<file path="src/rtl/chan_bitstream_reader.sv">
// chan_bitstream_reader
//   Fetches the channel-FPGA configuration bitstream from the SPI configuration
//   flash and presents it one bit per clock to the channel programmer.
//   The flash SCK is clk inverted, gated by spi_sck_en. MOSI is launched on
//   rising clk, and MISO is captured on rising clk.
//
// Parameters
//   START_ADDR  flash byte address of the first bitstream byte
//   NUM_BITS    bitstream length in bits (1 .. 2^32-1)
// Build option
//   CHAN_FAST_READ_EN  uses the FAST READ command (0x0B) with 8 dummy clocks
//                      after the address. Undefined: plain READ (0x03).
// Ports
//   clk, reset_n            clock, asynchronous active-low reset
//   prog_chan_in_progress   level; dropping it aborts an active load
//   store_flash_command     pulse; arms the engine (accepted in IDLE only)
//   read_bitstream          level; starts the load and holds the END handshake
//   spi_miso                flash data out
//   spi_cs_n, spi_mosi      flash chip select (active low), flash data in
//   spi_sck_en              SCK gate; high only while spi_cs_n is low
//   bitstream               serial data, MSB of each byte first; 1 when idle
//   end_bitstream           high from the final data bit until read_bitstream drops
module chan_bitstream_reader #(
  parameter logic [23:0] START_ADDR = 24'hCE0000,
  parameter logic [31:0] NUM_BITS   = 32'd21_728_640
) (
  input  logic clk,
  input  logic reset_n,
  input  logic prog_chan_in_progress,
  input  logic store_flash_command,
  input  logic read_bitstream,
  input  logic spi_miso,
  output logic spi_cs_n,
  output logic spi_mosi,
  output logic spi_sck_en,
  output logic bitstream,
  output logic end_bitstream
);

`ifdef CHAN_FAST_READ_EN
  localparam logic [7:0] READ_CMD = 8'h0B;
`else
  localparam logic [7:0] READ_CMD = 8'h03;
`endif

  typedef enum logic [2:0] {
    S_IDLE, S_ARMED, S_CMD, S_ADDR, S_DUMMY, S_STREAM, S_END
  } state_t;

  state_t      state_q, state_d;
  logic [31:0] sreg_q, sreg_d;   // {command, address}; MSB is next on MOSI
  logic [31:0] cnt_q, cnt_d;     // bit index within the current phase
  logic        cs_n_q, cs_n_d;
  logic        mosi_q, mosi_d;
  logic        sck_en_q, sck_en_d;
  logic        bs_q, bs_d;
  logic        end_q, end_d;
  logic        abort;

  // A load in flight dies if the programmer gives up or drops read early.
  // END is excluded so the completion handshake always finishes.
  always_comb begin
    abort = 1'b0;
    if (state_q inside {S_ARMED, S_CMD, S_ADDR, S_DUMMY, S_STREAM} &&
        !prog_chan_in_progress)
      abort = 1'b1;
    if (state_q inside {S_CMD, S_ADDR, S_DUMMY, S_STREAM} && !read_bitstream)
      abort = 1'b1;
  end

  always_comb begin
    state_d  = state_q;
    sreg_d   = sreg_q;
    cnt_d    = cnt_q;
    cs_n_d   = cs_n_q;
    mosi_d   = mosi_q;
    sck_en_d = sck_en_q;
    bs_d     = bs_q;
    end_d    = end_q;

    unique case (state_q)
      S_IDLE: begin
        if (store_flash_command) begin
          sreg_d  = {READ_CMD, START_ADDR};
          state_d = S_ARMED;
        end
      end
      S_ARMED: begin
        if (read_bitstream) begin
          // The first command bit is launched together with CS so that it
          // is valid for the first SCK rising edge.
          state_d  = S_CMD;
          cs_n_d   = 1'b0;
          sck_en_d = 1'b1;
          mosi_d   = sreg_q[31];
          sreg_d   = {sreg_q[30:0], 1'b0};
          cnt_d    = '0;
        end
      end
      S_CMD: begin
        mosi_d = sreg_q[31];
        sreg_d = {sreg_q[30:0], 1'b0};
        if (cnt_q == 32'd7) begin
          state_d = S_ADDR;
          cnt_d   = '0;
        end else begin
          cnt_d = cnt_q + 32'd1;
        end
      end
      S_ADDR: begin
        if (cnt_q == 32'd23) begin
          mosi_d = 1'b0;
          cnt_d  = '0;
`ifdef CHAN_FAST_READ_EN
          state_d = S_DUMMY;
`else
          state_d = S_STREAM;
`endif
        end else begin
          mosi_d = sreg_q[31];
          sreg_d = {sreg_q[30:0], 1'b0};
          cnt_d  = cnt_q + 32'd1;
        end
      end
      S_DUMMY: begin
        mosi_d = 1'b0;
        if (cnt_q == 32'd7) begin
          state_d = S_STREAM;
          cnt_d   = '0;
        end else begin
          cnt_d = cnt_q + 32'd1;
        end
      end
      S_STREAM: begin
        bs_d = spi_miso;
        // The last bit and the completion flag go out together, and the
        // flash is released in that same cycle.
        if (cnt_q == NUM_BITS - 32'd1) begin
          state_d  = S_END;
          cs_n_d   = 1'b1;
          sck_en_d = 1'b0;
          end_d    = 1'b1;
          cnt_d    = '0;
        end else begin
          cnt_d = cnt_q + 32'd1;
        end
      end
      S_END: begin
        bs_d = 1'b1;
        if (!read_bitstream) begin
          state_d = S_IDLE;
          end_d   = 1'b0;
        end
      end
      default: state_d = S_IDLE;
    endcase

    if (abort) begin
      state_d  = S_IDLE;
      cs_n_d   = 1'b1;
      sck_en_d = 1'b0;
      mosi_d   = 1'b0;
      bs_d     = 1'b1;
      end_d    = 1'b0;
      cnt_d    = '0;
    end
  end

  always_ff @(posedge clk or negedge reset_n) begin
    if (!reset_n) begin
      state_q  <= S_IDLE;
      sreg_q   <= '0;
      cnt_q    <= '0;
      cs_n_q   <= 1'b1;
      mosi_q   <= 1'b0;
      sck_en_q <= 1'b0;
      bs_q     <= 1'b1;
      end_q    <= 1'b0;
    end else begin
      state_q  <= state_d;
      sreg_q   <= sreg_d;
      cnt_q    <= cnt_d;
      cs_n_q   <= cs_n_d;
      mosi_q   <= mosi_d;
      sck_en_q <= sck_en_d;
      bs_q     <= bs_d;
      end_q    <= end_d;
    end
  end

  assign spi_cs_n      = cs_n_q;
  assign spi_mosi      = mosi_q;
  assign spi_sck_en    = sck_en_q;
  assign bitstream     = bs_q;
  assign end_bitstream = end_q;

endmodule

</file>
<file path="config.mk">
export PLATFORM = ihp-sg13g2
export DESIGN_NAME = chan_bitstream_reader
export DESIGN_NICKNAME = d
export VERILOG_FILES = /design/src/rtl/chan_bitstream_reader.sv
export SDC_FILE = /design/constraint.sdc
export NUM_CORES = 1
export LEC_CHECK = 0
export ABC_CLOCK_PERIOD_IN_PS = 3020
export BUFFER_PORTS_ARGS = -buffer_cell sg13g2_buf_1
export CORE_MARGIN = 20
export CORE_UTILIZATION = 50
export DETAILED_ROUTE_END_ITERATION = 10
export PLACE_DENSITY = 0.69
export SLEW_MARGIN = 25
export SYNTH_ARGS = -nofsm -noshare
export SYNTH_HDL_FRONTEND = slang
export SYNTH_SLANG_ARGS = --single-unit
</file>
<file path="constraint.sdc">
create_clock -name clk -period 3.02 [get_ports clk]
set_input_delay 0.302 -clock clk [delete_from_list [all_inputs] [get_ports clk]]
set_output_delay 0.302 -clock clk [all_outputs]
set_load 0.01 [all_outputs]
</file>
After elaboration in Yosys (flattened, before gate mapping)
Index checks and enable logic that the tools add are counted.
{ "word_totals": {"ff_bits": 72, "input_bits": 6, "elab_cells": 85} }
{ "op_classes": {"addsub": 1, "n_eq_ne": 19, "muxes": 38, "reduce_logical": 19} }
{ "ops": {"columns": ["op", "n"], "rows": [
  ["2-to-1 mux 32 bit", 8],
  ["case mux 32 bit (4 select lines)", 2],
  ["adder 32 x 1 -> 32 bit (second input constant)", 1],
  ["equality test 32 x 25 -> 1 bit (second input constant)", 1],
  ["equality test 32 x 3 -> 1 bit (second input constant)", 1],
  ["equality test 32 x 5 -> 1 bit (second input constant)", 1],
  ["2-to-1 mux 3 bit", 8],
  ["case mux 3 bit (7 select lines)", 1],
  ["nonzero test 5 bit", 3],
  ["2-to-1 mux 1 bit", 14],
  ["!= test 3 x 2 -> 1 bit (second input constant)", 4],
  ["equality test 3 bit (second input constant)", 3],
  ["!= test 3 bit (second input constant)", 3],
  ["case mux 1 bit (2 select lines)", 4],
  ["nonzero test 4 bit", 2],
  ["AND reduction 7 bit", 1],
  ["equality test 3 x 2 -> 1 bit (second input constant)", 2],
  ["!= test 2 bit (second input constant)", 3],
  ["AND reduction 3 bit", 2],
  ["nonzero test 3 bit", 2],
  ["case mux 1 bit (4 select lines)", 1],
  ["AND reduction 2 bit", 2],
  ["AND reduction 4 bit", 1],
  ["equality test 3 x 1 -> 1 bit (second input constant)", 1],
  ["other kinds (4)", 6]
]} }

Longest topological paths before layout
Gate-level depths: netlist of run 1.
{ "depth": {"ltp_word": 7, "depth_mapped": 8} }

Worst setup path after synthesis of run 1
No wires, ideal clock.
{ "synth_timing": {"path_type": "register to register", "start": "reg cnt_q[3]", "end": "reg cnt_q[23]", "setup_time_ps": 121, "t_arrival_ps": 1238, "required_ps": 2899, "path_slack_ps": 1661, "path_stages_with_launch": 7, "path_cell_list": "dfrbpq_1 and4_2 nand4_1 nor3_2 nand4_1 xor2_1 nor2_2"} }
{ "synth_via": {"elab_chain_cells": 4} }
{ "synth_lines": {"columns": ["element", "line_no", "source"], "rows": [
  ["start: declaration", "52", "logic [31:0] cnt_q, cnt_d;"],
  ["start signal: assignment", "182", "cnt_q <= cnt_d;"],
  ["adder 32 x 1 -> 32 bit (tied with other cells)", null, null],
  ["2-to-1 mux 32 bit (on tied branches)", null, null],
  ["case mux 32 bit (4 select lines) (*)", "81", "unique case (state_q)"],
  ["2-to-1 mux 32 bit (*)", "158", "if (abort) begin"]
]} }
Mark *: on every way between the ends. The rest lies on a longest branch, timed or not.
A chain may end at the register's enable or synchronous reset.

Worst setup path after layout of run 1
{ "layout_timing": {"start": "reg state_q[2]", "end": "reg cnt_q[27]"} }
{ "layout_via": {"elab_chain_cells": 7} }
{ "layout_lines": {"columns": ["element", "line_no", "source"], "rows": [
  ["start: declaration", "50", "state_t state_q, state_d;"],
  ["start signal: assignment", "180", "state_q <= state_d;"],
  ["equality test 3 x 1 -> 1 bit (tied with other cells)", "64, 81", null],
  ["nonzero test 5 bit", "64", "if (state_q inside {S_ARMED, S_CMD, S_ADDR, S_DUMMY, S_STREAM} &&"],
  ["logical AND 1 bit", "64", null],
  ["2-to-1 mux 1 bit", "64", null],
  ["2-to-1 mux 1 bit", "67", "if (state_q inside {S_CMD, S_ADDR, S_DUMMY, S_STREAM} && !read_bitstream)"],
  ["!= test 3 bit (no source line) or nonzero test 5 bit (tied branches)", null, null],
  ["AND reduction 2 bit (no source line)", null, null]
]} }
Parallel ways exist; a longest one is shown, timed or not.

==> results.json, run 1 <==
{
  "diodes": 0,
  "netlist_instances": 329,
  "crit_arrival_ns": 1.93,
  "rows": 27,
  "ys_seq_area_share_pct": 49.0,
  "setup_ws_ns": 1.20,
  "drt_iter0_markers": 113,
  "cpPeakStageDelay_ns": 0.33,
  "rsz0062_at_grt": "no",
  "fanout_violations": 0,
  "gr-total-overflow": 0,
  "fmax_ghz": 0.550,
  "finalSetupViolCount": 0,
  "hold_viol": 0,
  "placed_cell_area_sq_um": 5610,
  "fp.dieW_um": 145,
  "synth_seq_cells": 55,
  "cts_tree": "done",
  "drv_cap": 0,
  "slowest_stage": "nor2b_1",
  "tns_ns": 0,
  "synth_cell_type_count": 34,
  "core_sq_um": 10700,
  "grt_first_pass_wirelength_um": 14300,
  "area_growth_pct": 4.52,
  "final_area_sq_um": 5740,
  "holdPathStages": 2,
  "die_h_um": 145,
  "grt.metal4_usage_pct": 0.241,
  "grt_max_degree": 9,
  "ff2ff_path_depth": 8,
  "required_ns": 3.13,
  "postCtsHoldBufs": 0,
  "crit_path_end_kind": "flop",
  "critPathKind": "flop to flop",
  "metal2_usage_pct": 14.6,
  "maxSlewHeadroom_pct": 83.2,
  "dieArea_sq_um": 21000,
  "cts_root_buffer": "buf_4",
  "cts_sinks": 55,
  "clk_pin_slew_ns": 0.06,
  "path_cells": "buf_1, buf_1, or2_1, o21ai_1, o21ai_1, nor2b_1, buf_1, nor2_1",
  "cpMostUsedCell": "buf_1",
  "hold_end": "end_bitstream",
  "gp_congestion": 0.516,
  "status": "finished, final reports clean",
  "whs_ns": 0.295,
  "synth_flop_cell": "dfrbpq_1",
  "max-clock-path-buffers": 2,
  "cp.depth": 8,
  "ant_nets": 0,
  "pre_cts_slack_ns": 1.23,
  "worstSetupStartpointType": "flop",
  "post-cts-setup-buffers": 0,
  "num-fill-cells": 591,
  "tap_cells": 0,
  "cts_max_level": 3,
  "firstDrtPassIters": 4,
  "critical-path-top-delay-family": "buffers and inverters",
  "worstMarginPinSlew_ns": 0.420,
  "ir_worst_vdd_mv": 2.00,
  "clock_latency_ns": 0.23,
  "grt_pass1_vias": 2293,
  "drc_errors": 0,
  "io_buffers": 10,
  "total_leakage_power_nw": 332,
  "vias_per_cell": 6.59,
  "antenna_found_initial": 0,
  "crit_fanout": 8,
  "wl_per_cell_um": 24.4,
  "metal3_usage_pct": 8.91,
  "worstHoldStart": "end_bitstream",
  "layout-drive-gt1-share_pct": 4.19,
  "power.density_nw_per_um2": 359,
  "ios": 11,
  "fin_crit_ns": 1.82,
  "path_buf_inv": 3,
  "worstReg2RegEnd": "cnt_q[27]",
  "dpl.hpwl_um": 6610,
  "power_mw": 2.06,
  "syn_area_sq_um": 5500,
  "cts_buffers": 9,
  "skew_ns": 0.0113,
  "final_nets": 365,
  "grt-busiest-layer": "Metal2",
  "r2r_start": "state_q[2]",
  "start_util_pct": 51.5,
  "ys_warn_count": 1,
  "vias": 2361,
  "r2r_setup_slack_ns": 1.20,
  "cts_resized": 0,
  "track_usage_pct": 5.76,
  "synth_nets": 335,
  "final-max-slew-violation-count": 0,
  "hold_path.class": "flop to flop",
  "syn_avg_cell_area_sq_um": 16.7,
  "period_share_pct": 60.2,
  "routed_wirelength_um": 8750
}
sequential cells by signal (all words and copies together), names as in the netlist:
register	count
state_q	3
bitstream	1
cnt_q	32
sreg_q	15
spi_cs_n	1
spi_mosi	1
spi_sck_en	1
end_bitstream	1
layer usage:
metal	wire length (um)	part of all wire [%]
Metal5	0	0
Metal4	314	3.6
Metal3	3770	43
Metal2	4660	53
cell usage after synthesis, drive strengths merged, types with 3 or more instances:
library cell / instances / area, sq um
and4: 5 / 74.4
xor2: 15 / 218
nor4: 10 / 120
xnor2: 8 / 116
and2: 14 / 127
nand2: 19 / 138
nor2: 40 / 298
inv: 10 / 54.4
o21ai: 27 / 245
nor3: 11 / 107
buf: 11 / 105
a21o: 5 / 63.5
a21oi: 18 / 163
mux2: 18 / 327
nor2b: 9 / 81.6
dfrbpq: 55 / 2690
and3: 6 / 76.2
nand2b: 9 / 81.6
or2: 3 / 27.2
nand4: 14 / 152
nand3: 15 / 136
stage by stage:
stage          util (%)  instances
3_3_place_gp       52.5        348
5_1_grt            53.8        358
2_1_floorplan         -        329
6_report           53.8        358
3_5_place_dp       52.5        348
4_1_cts            53.8        358
worst reg2reg max path, stage delays in order, from the launching register on:
cell	delay (ns)
dfrbpq_1	0.26
buf_1	0.17
buf_1	0.17
or2_1	0.13
o21ai_1	0.14
o21ai_1	0.18
nor2b_1	0.33
buf_1	0.24
nor2_1	0.07
cell families after synthesis:
| kind of cell | share of synthesized area, % |
|---|---|
| and+or+nand+nor | 26.8 |
| DFF | 49.0 |
| AOI/OAI and AO/OA | 9.24 |
| xor gates and xnor gates | 6.07 |
| buffers and inverters | 2.91 |
| muxes | 5.94 |
worst max path at each step:
stage | startpoint | endpoint | slack (ns)
floorplan | cnt_q[3] | cnt_q[23] | 1.66
global placement | state_q[2] | cnt_q[26] | 1.29
detailed placement | state_q[2] | cnt_q[31] | 1.23
CTS | state_q[2] | cnt_q[27] | 1.21
global route | state_q[2] | cnt_q[28] | 1.01
finish | state_q[2] | cnt_q[27] | 1.20
where the power goes:
part / internal (mW) / switching [mW] / total [mW]
logic: 0.254 / 0.356 / 0.611
clock network: 0.111 / 0.150 / 0.262
registers: 1.14 / 0.0517 / 1.19
placed cells by master (no fill, tap or decap):
master and n:
dfrbpq_1 55, nor2_1 38, buf_1 30, o21ai_1 27, nand2_1 19, a21oi_1 18
mux2_1 18, nand3_1 15, xor2_1 15, and2_1 14, nand4_1 14, inv_1 11
nor3_1 10, nand2b_1 9, nor2b_1 9, nor4_1 9, buf_4 9, xnor2_1 8
and3_1 6, a21o_1 5, and4_1 4, or2_1 3, a22oi_1 2, nor2_2 2
and4_2 1, nor3_2 1, or3_2 1, or3_1 1, nand3b_1 1, nor4_2 1
a221oi_1 1, or4_1 1
area by class of cell:
type,count,area (sq um),area share (%)
Sequential cell,55,2690,46.9
Multi-Input combinational cell,253,2640,46.0
Timing Repair Buffer,30,218,3.79
Clock buffer,9,131,2.27
Inverter,10,54.4,0.948
Clock inverter,1,5.44,0.0948
Power figures use the tool's default switching activity.
==> inputs of run 2 (changes only) <==
Settings changed: ABC_CLOCK_PERIOD_IN_PS 3020 to 1840.
Clock period 3.02 ns to 1.84 ns, I/O delays scaled along.
==> run 2 against run 1 <==
Sequential power grew 64%. Non-clock buffer count grew 9. Power grew 67%. Worst hold slack lost 0.091 ns. Clock skew shrank 0.0032 ns. Register-to-register slack lost 1.0 ns. Critical path type unchanged. Largest power group unchanged. Highest routed layer unchanged.
==> results.json, run 2 (same netlist as run 1, synthesis figures left out) <==
{
  "worstHoldStart": "spi_miso",
  "vias": 2473,
  "total_leakage_power_nw": 326,
  "clock_latency_ns": 0.23,
  "drt_iter0_markers": 131,
  "max-clock-path-buffers": 2,
  "fmax_ghz": 0.608,
  "ff2ff_path_depth": 6,
  "hold_path.class": "input pin to flop",
  "io_buffers": 10,
  "largestRegisters": "cnt_q: 32 flops, sreg_q: 15 flops, state_q: 3 flops",
  "grt_first_pass_wirelength_um": 14700,
  "start_util_pct": 51.5,
  "tap_cells": 0,
  "track_usage_pct": 5.96,
  "cts_buffers": 9,
  "crit_fanout": 5,
  "worstReg2RegEnd": "cnt_q[12]",
  "worstSetupStartpointType": "flop",
  "r2r_setup_slack_ns": 0.20,
  "critPathKind": "flop to flop",
  "final_cell_mix": "55 x dfrbpq_1, 38 x nor2_1, 36 x buf_1",
  "dpl.hpwl_um": 6690,
  "fin_crit_ns": 1.64,
  "clk_pin_slew_ns": 0.05,
  "r2r_start": "cnt_q[3]",
  "status": "finished, final reports clean",
  "placed_cell_area_sq_um": 5690,
  "die_h_um": 145,
  "p_int_mw": 2.51,
  "cts_max_level": 3,
  "pwr-share-comb_pct": 31.0,
  "crit_arrival_ns": 1.76,
  "layout-drive-gt1-share_pct": 4.90,
  "diodes": 0,
  "grt_pass1_vias": 2415,
  "fp.dieW_um": 145,
  "postCtsHoldBufs": 0,
  "grt_max_degree": 9,
  "tns_ns": 0,
  "path_cells": "and4_2, nand4_1, nor4_1, nand3_1, xor2_1, nor2_1",
  "power.density_nw_per_um2": 592,
  "gp_congestion": 0.513,
  "post-cts-setup-buffers": 0,
  "core_sq_um": 10700,
  "rows": 27,
  "seqPwrFrac_pct": 56.5,
  "cts_resized": 0,
  "final_nets": 374,
  "final_area_sq_um": 5830,
  "p_clk_share_pct": 12.6,
  "wl_per_cell_um": 24.3,
  "cpPeakStageDelay_ns": 0.39,
  "drc_errors": 0,
  "power_mw": 3.45,
  "cts_root_buffer": "buf_4",
  "maxSlewHeadroom_pct": 83.5,
  "antenna_found_initial": 0,
  "period_share_pct": 89.4,
  "cts_tree": "done",
  "whs_ns": 0.204,
  "worstMarginPinSlew_ns": 0.415,
  "slowest_stage": "nor4_1",
  "largest_reg_flops": 32,
  "ios": 11,
  "hold_viol": 0,
  "firstDrtPassIters": 4,
  "crit_path_end_kind": "flop",
  "fanout_violations": 0,
  "final_common_cell": "dfrbpq_1",
  "regMostFlops": "cnt_q",
  "routed_wirelength_um": 8940,
  "ir_worst_vdd_mv": 3.81,
  "dieArea_sq_um": 21000,
  "required_ns": 1.95,
  "finalSetupViolCount": 0,
  "p_switching_uw": 937,
  "drv_cap": 0,
  "holdPathStages": 4,
  "final-max-slew-violation-count": 0,
  "hold_end": "bitstream",
  "cts_sinks": 55,
  "vias_per_cell": 6.74,
  "swShare_pct": 27.2,
  "ant_nets": 0,
  "area_growth_pct": 6.01,
  "skew_ns": 0.00813,
  "rsz0062_at_grt": "no",
  "gr-total-overflow": 0
}
run 2: changes by cell type in the layout (fill, tap and decap cells not counted), sizes merged:
cell,previous run,this run
buf,39,48
run 2: per-stage QoR:
stage / util (%) / setup WS (ns) / std cells
2_1_floorplan: - / 0.481 / 329
3_3_place_gp: 53.3 / 0.278 / 357
3_5_place_dp: 53.3 / 0.217 / 357
4_1_cts: 54.6 / 0.191 / 367
5_1_grt: 54.6 / 0.0787 / 367
6_report: 54.6 / 0.196 / 367
run 2: routing by layer:
metal / wire length [um] / track usage (%)
Metal5: 0 / 0
Metal4: 350 / 0
Metal3: 3850 / 8.90
Metal2: 4740 / 15.8
run 2: how the worst max path moves through the flow:
| stage | start | endpoint | depth (start not counted) |
|---|---|---|---|
| after CTS | cnt_q[3] | cnt_q[12] | 6 |
| after floorplan | cnt_q[3] | cnt_q[23] | 6 |
| after global routing | cnt_q[7] | sreg_q[24] | 7 |
| after detailed placement | cnt_q[0] | cnt_q[12] | 6 |
| final | cnt_q[3] | cnt_q[12] | 6 |
| after global placement | cnt_q[3] | cnt_q[12] | 6 |
run 2: layout make-up:
| type | instances | area, sq um |
|---|---|---|
| Inverter | 10 | 54.4 |
| Sequential cell | 55 | 2690 |
| Fill cell | 600 | 4850 |
| Clock buffer | 9 | 131 |
| Multi-Input combinational cell | 253 | 2640 |
| Clock inverter | 1 | 5.44 |
| Timing Repair Buffer | 39 | 299 |
run 2: power by group through the flow:
stage          registers (mW)  clock network, mW  logic, mW
3_3_place_gp             1.97                  0       1.04
6_report                 1.95              0.433       1.07
4_1_cts                  1.95              0.447       1.07
3_5_place_dp             1.97                  0       1.06
5_1_grt                  1.96              0.488       1.18
2_1_floorplan            1.94                  0      0.801
run 2: critical path: cells and delay by family, from the launching register on:
family | cells | cell delay, ns
AND/OR/NAND/NOR | 5 | 1.17
flip-flops | 1 | 0.23
XOR/XNOR | 1 | 0.12
==> inputs of run 3 (changes only) <==
Settings changed: ABC_AREA set to 1, CTS_BUF_LIST set to sg13g2_buf_8.
==> run 3 against run 2 <==
Worst hold slack lost 0.0068 ns. Clock power is 49% higher. Fmax down 2.8%. Sequential cell count unchanged. Cell count increased by 8.2%. Global-route usage rose by 0.13 points.
==> results.json, run 3 <==
{
  "hold_end": "bitstream",
  "fanout_violations": 0,
  "required_ns": 1.90,
  "largestRegisters": "cnt_q: 32 flops, sreg_q: 15 flops, state_q: 3 flops",
  "synth_top_area_share_pct": 51.8,
  "status": "finished, final reports clean",
  "netlist_instances": 351,
  "wl_per_cell_um": 21.4,
  "dp.cells": 383,
  "routed_wirelength_um": 8480,
  "worstHoldStart": "spi_miso",
  "final_cell_mix": "55 x dfrbpq_1, 54 x inv_1, 48 x nand2_1",
  "ir_worst_vdd_mv": 7.59,
  "crit_arrival_ns": 1.75,
  "ys_seq_area_share_pct": 51.8,
  "rows": 26,
  "antenna_found_initial": 0,
  "holdPathStages": 4,
  "pwr-share-comb_pct": 28.1,
  "worstSetupStartpointType": "flop",
  "final_common_cell": "dfrbpq_1",
  "grt_max_degree": 9,
  "vias": 2342,
  "dieArea_sq_um": 20200,
  "track_usage_pct": 6.09,
  "p_clk_share_pct": 17.5,
  "synth_seq_cells": 55,
  "synth_common_cells": "55 x dfrbpq_1, 53 x inv_1, 48 x nand2_1, 38 x nor2_1, 29 x o21ai_1",
  "hold_path.class": "input pin to flop",
  "p_switching_mw": 1.04,
  "total_leakage_power_nw": 292,
  "cts_root_buffer": "buf_8",
  "clock_latency_ns": 0.18,
  "fin_cells": 397,
  "ios": 11,
  "gr-total-overflow": 0,
  "maxSlewHeadroom_pct": 89.9,
  "period_share_pct": 91.9,
  "layout-drive-gt1-share_pct": 8.82,
  "ff2ff_path_depth": 11,
  "grt_pass1_vias": 2418,
  "fin_crit_ns": 1.69,
  "synth_flop_cell": "dfrbpq_1",
  "synth_area_leader_cell": "dfrbpq_1",
  "fp.dieW_um": 142,
  "whs_ns": 0.197,
  "final_nets": 404,
  "power.density_nw_per_um2": 646,
  "cts_tree": "done",
  "ys_warn_count": 1,
  "seqPwrFrac_pct": 54.3,
  "critPathKind": "flop to flop",
  "setup_ws_ns": 0.149,
  "crit_path_end_kind": "flop",
  "cts_buffers": 9,
  "synth.most_common_cell": "dfrbpq_1",
  "diodes": 0,
  "drt_iter0_markers": 91,
  "die_h_um": 142,
  "path_cells": "nand2_1, nor2_1, nand3b_1, nor3_2, nand4_1, nor3_2, nand3_1, nor3_2, nand2_1, nand2_1, nor2b_2",
  "tns_ns": 0,
  "io_buffers": 10,
  "ant_nets": 0,
  "cts_sinks": 55,
  "max-clock-path-buffers": 2,
  "slowest_stage": "dfrbpq_1",
  "clk_pin_slew_ns": 0.03,
  "cpPeakStageDelay_ns": 0.22,
  "largest_reg_flops": 32,
  "r2r_setup_slack_ns": 0.15,
  "fmax_ghz": 0.591,
  "dpl.hpwl_um": 6510,
  "drc_errors": 0,
  "syn_area_sq_um": 5200,
  "synthTopCellsByArea": "dfrbpq_1 52%, nand2_1 6.7%, inv_1 5.5%",
  "rsz0062_at_grt": "yes",
  "worstMarginPinSlew_ns": 0.252,
  "skew_ns": 0.00325,
  "start_util_pct": 52.0,
  "pre_cts_slack_ns": 0.153,
  "tap_cells": 0,
  "worstReg2RegEnd": "cnt_q[31]",
  "cts_max_level": 3,
  "regMostFlops": "cnt_q",
  "synth_cell_type_count": 29,
  "syn_avg_cell_area_sq_um": 14.8,
  "gp_congestion": 0.478,
  "r2r_start": "cnt_q[16]",
  "core_sq_um": 10000,
  "final-max-slew-violation-count": 0,
  "grt_first_pass_wirelength_um": 13800,
  "p_int_mw": 2.63,
  "finalSetupViolCount": 0,
  "crit_fanout": 4,
  "hold_viol": 0,
  "area_growth_pct": 9.14,
  "synth_nets": 357,
  "drv_cap": 0,
  "vias_per_cell": 5.90,
  "swShare_pct": 28.4,
  "firstDrtPassIters": 4
}
run 3: cell count changes in the layout (fill, tap and decap cells not counted), moves of 8 or more:
cell	delta
and2_1	-11
buf_4	-10
buf_8	+9
inv_1	+43
mux2_1	-18
nand2_1	+29
nand4_1	-8
xor2_1	-15
run 3: worst max-delay path by stage:
stage	startpoint	end	slack [ns]
floorplan	cnt_q[3]	cnt_q[31]	0.37
global placement	cnt_q[16]	cnt_q[31]	0.16
detailed placement	cnt_q[16]	cnt_q[31]	0.15
CTS	cnt_q[16]	cnt_q[31]	0.13
global route	cnt_q[16]	cnt_q[31]	-0.04
finish	cnt_q[16]	cnt_q[31]	0.15
run 3: metrics by stage:
stage | utilization (%) | cell area [sq um] | power [mW]
after floorplan | - | 5200 | 2.71
after global placement | 54.1 | 5410 | 3.00
after detailed placement | 54.1 | 5410 | 3.01
after CTS | 56.3 | 5630 | 3.66
after global routing | 56.8 | 5680 | 3.88
final | 56.8 | 5680 | 3.67
run 3: routing by layer:
layer | GRT usage, % | wire length (um)
Metal5 | 0 | 0
Metal4 | 0 | 119
Metal3 | 9.53 | 3680
Metal2 | 15.6 | 4680
run 3: timing repair:
| item | in CTS | in global routing |
|---|---|---|
| resized for setup | 0 | 1 |
| endpoints found under the setup margin | 0 | 16 |
| setup buffers | 0 | 4 |
| hold buffers | 0 | 0 |
run 3: logic make-up (layout without fill, tap and decap cells):
logic type | count (synthesis) | count (layout) | synth area share (%)
buffers and inverters | 62 | 108 | 7.29
DFF | 55 | 55 | 51.8
xor gates and xnor gates | 3 | 3 | 0.837
and+or+nand+nor | 168 | 168 | 28.3
AOI/OAI and AO/OA | 63 | 63 | 11.7
run 3: worst max-delay path, delay by kind of cell (launching register included):
family / cells / cell delay (ns)
AND/OR/NAND/NOR: 11 / 1.34
flip-flops: 1 / 0.22
run 3: area by class of cell:
class / instances / area [sq um]
flip-flops and latches: 55 / 2690
fillers: 557 / 4320
clock inverters: 1 / 5.44
inverters: 57 / 318
clock buffers: 9 / 212
repair buffers: 41 / 308
multi-input cells: 234 / 2140
run 3: power by group through the flow:
stage	clock, mW	sequential (mW)	combinational, mW
after global routing	0.697	2.01	1.17
after detailed placement	0	2.01	0.996
after global placement	0	2.01	0.992
after CTS	0.655	1.99	1.01
final	0.644	1.99	1.03
after floorplan	0	2.00	0.711
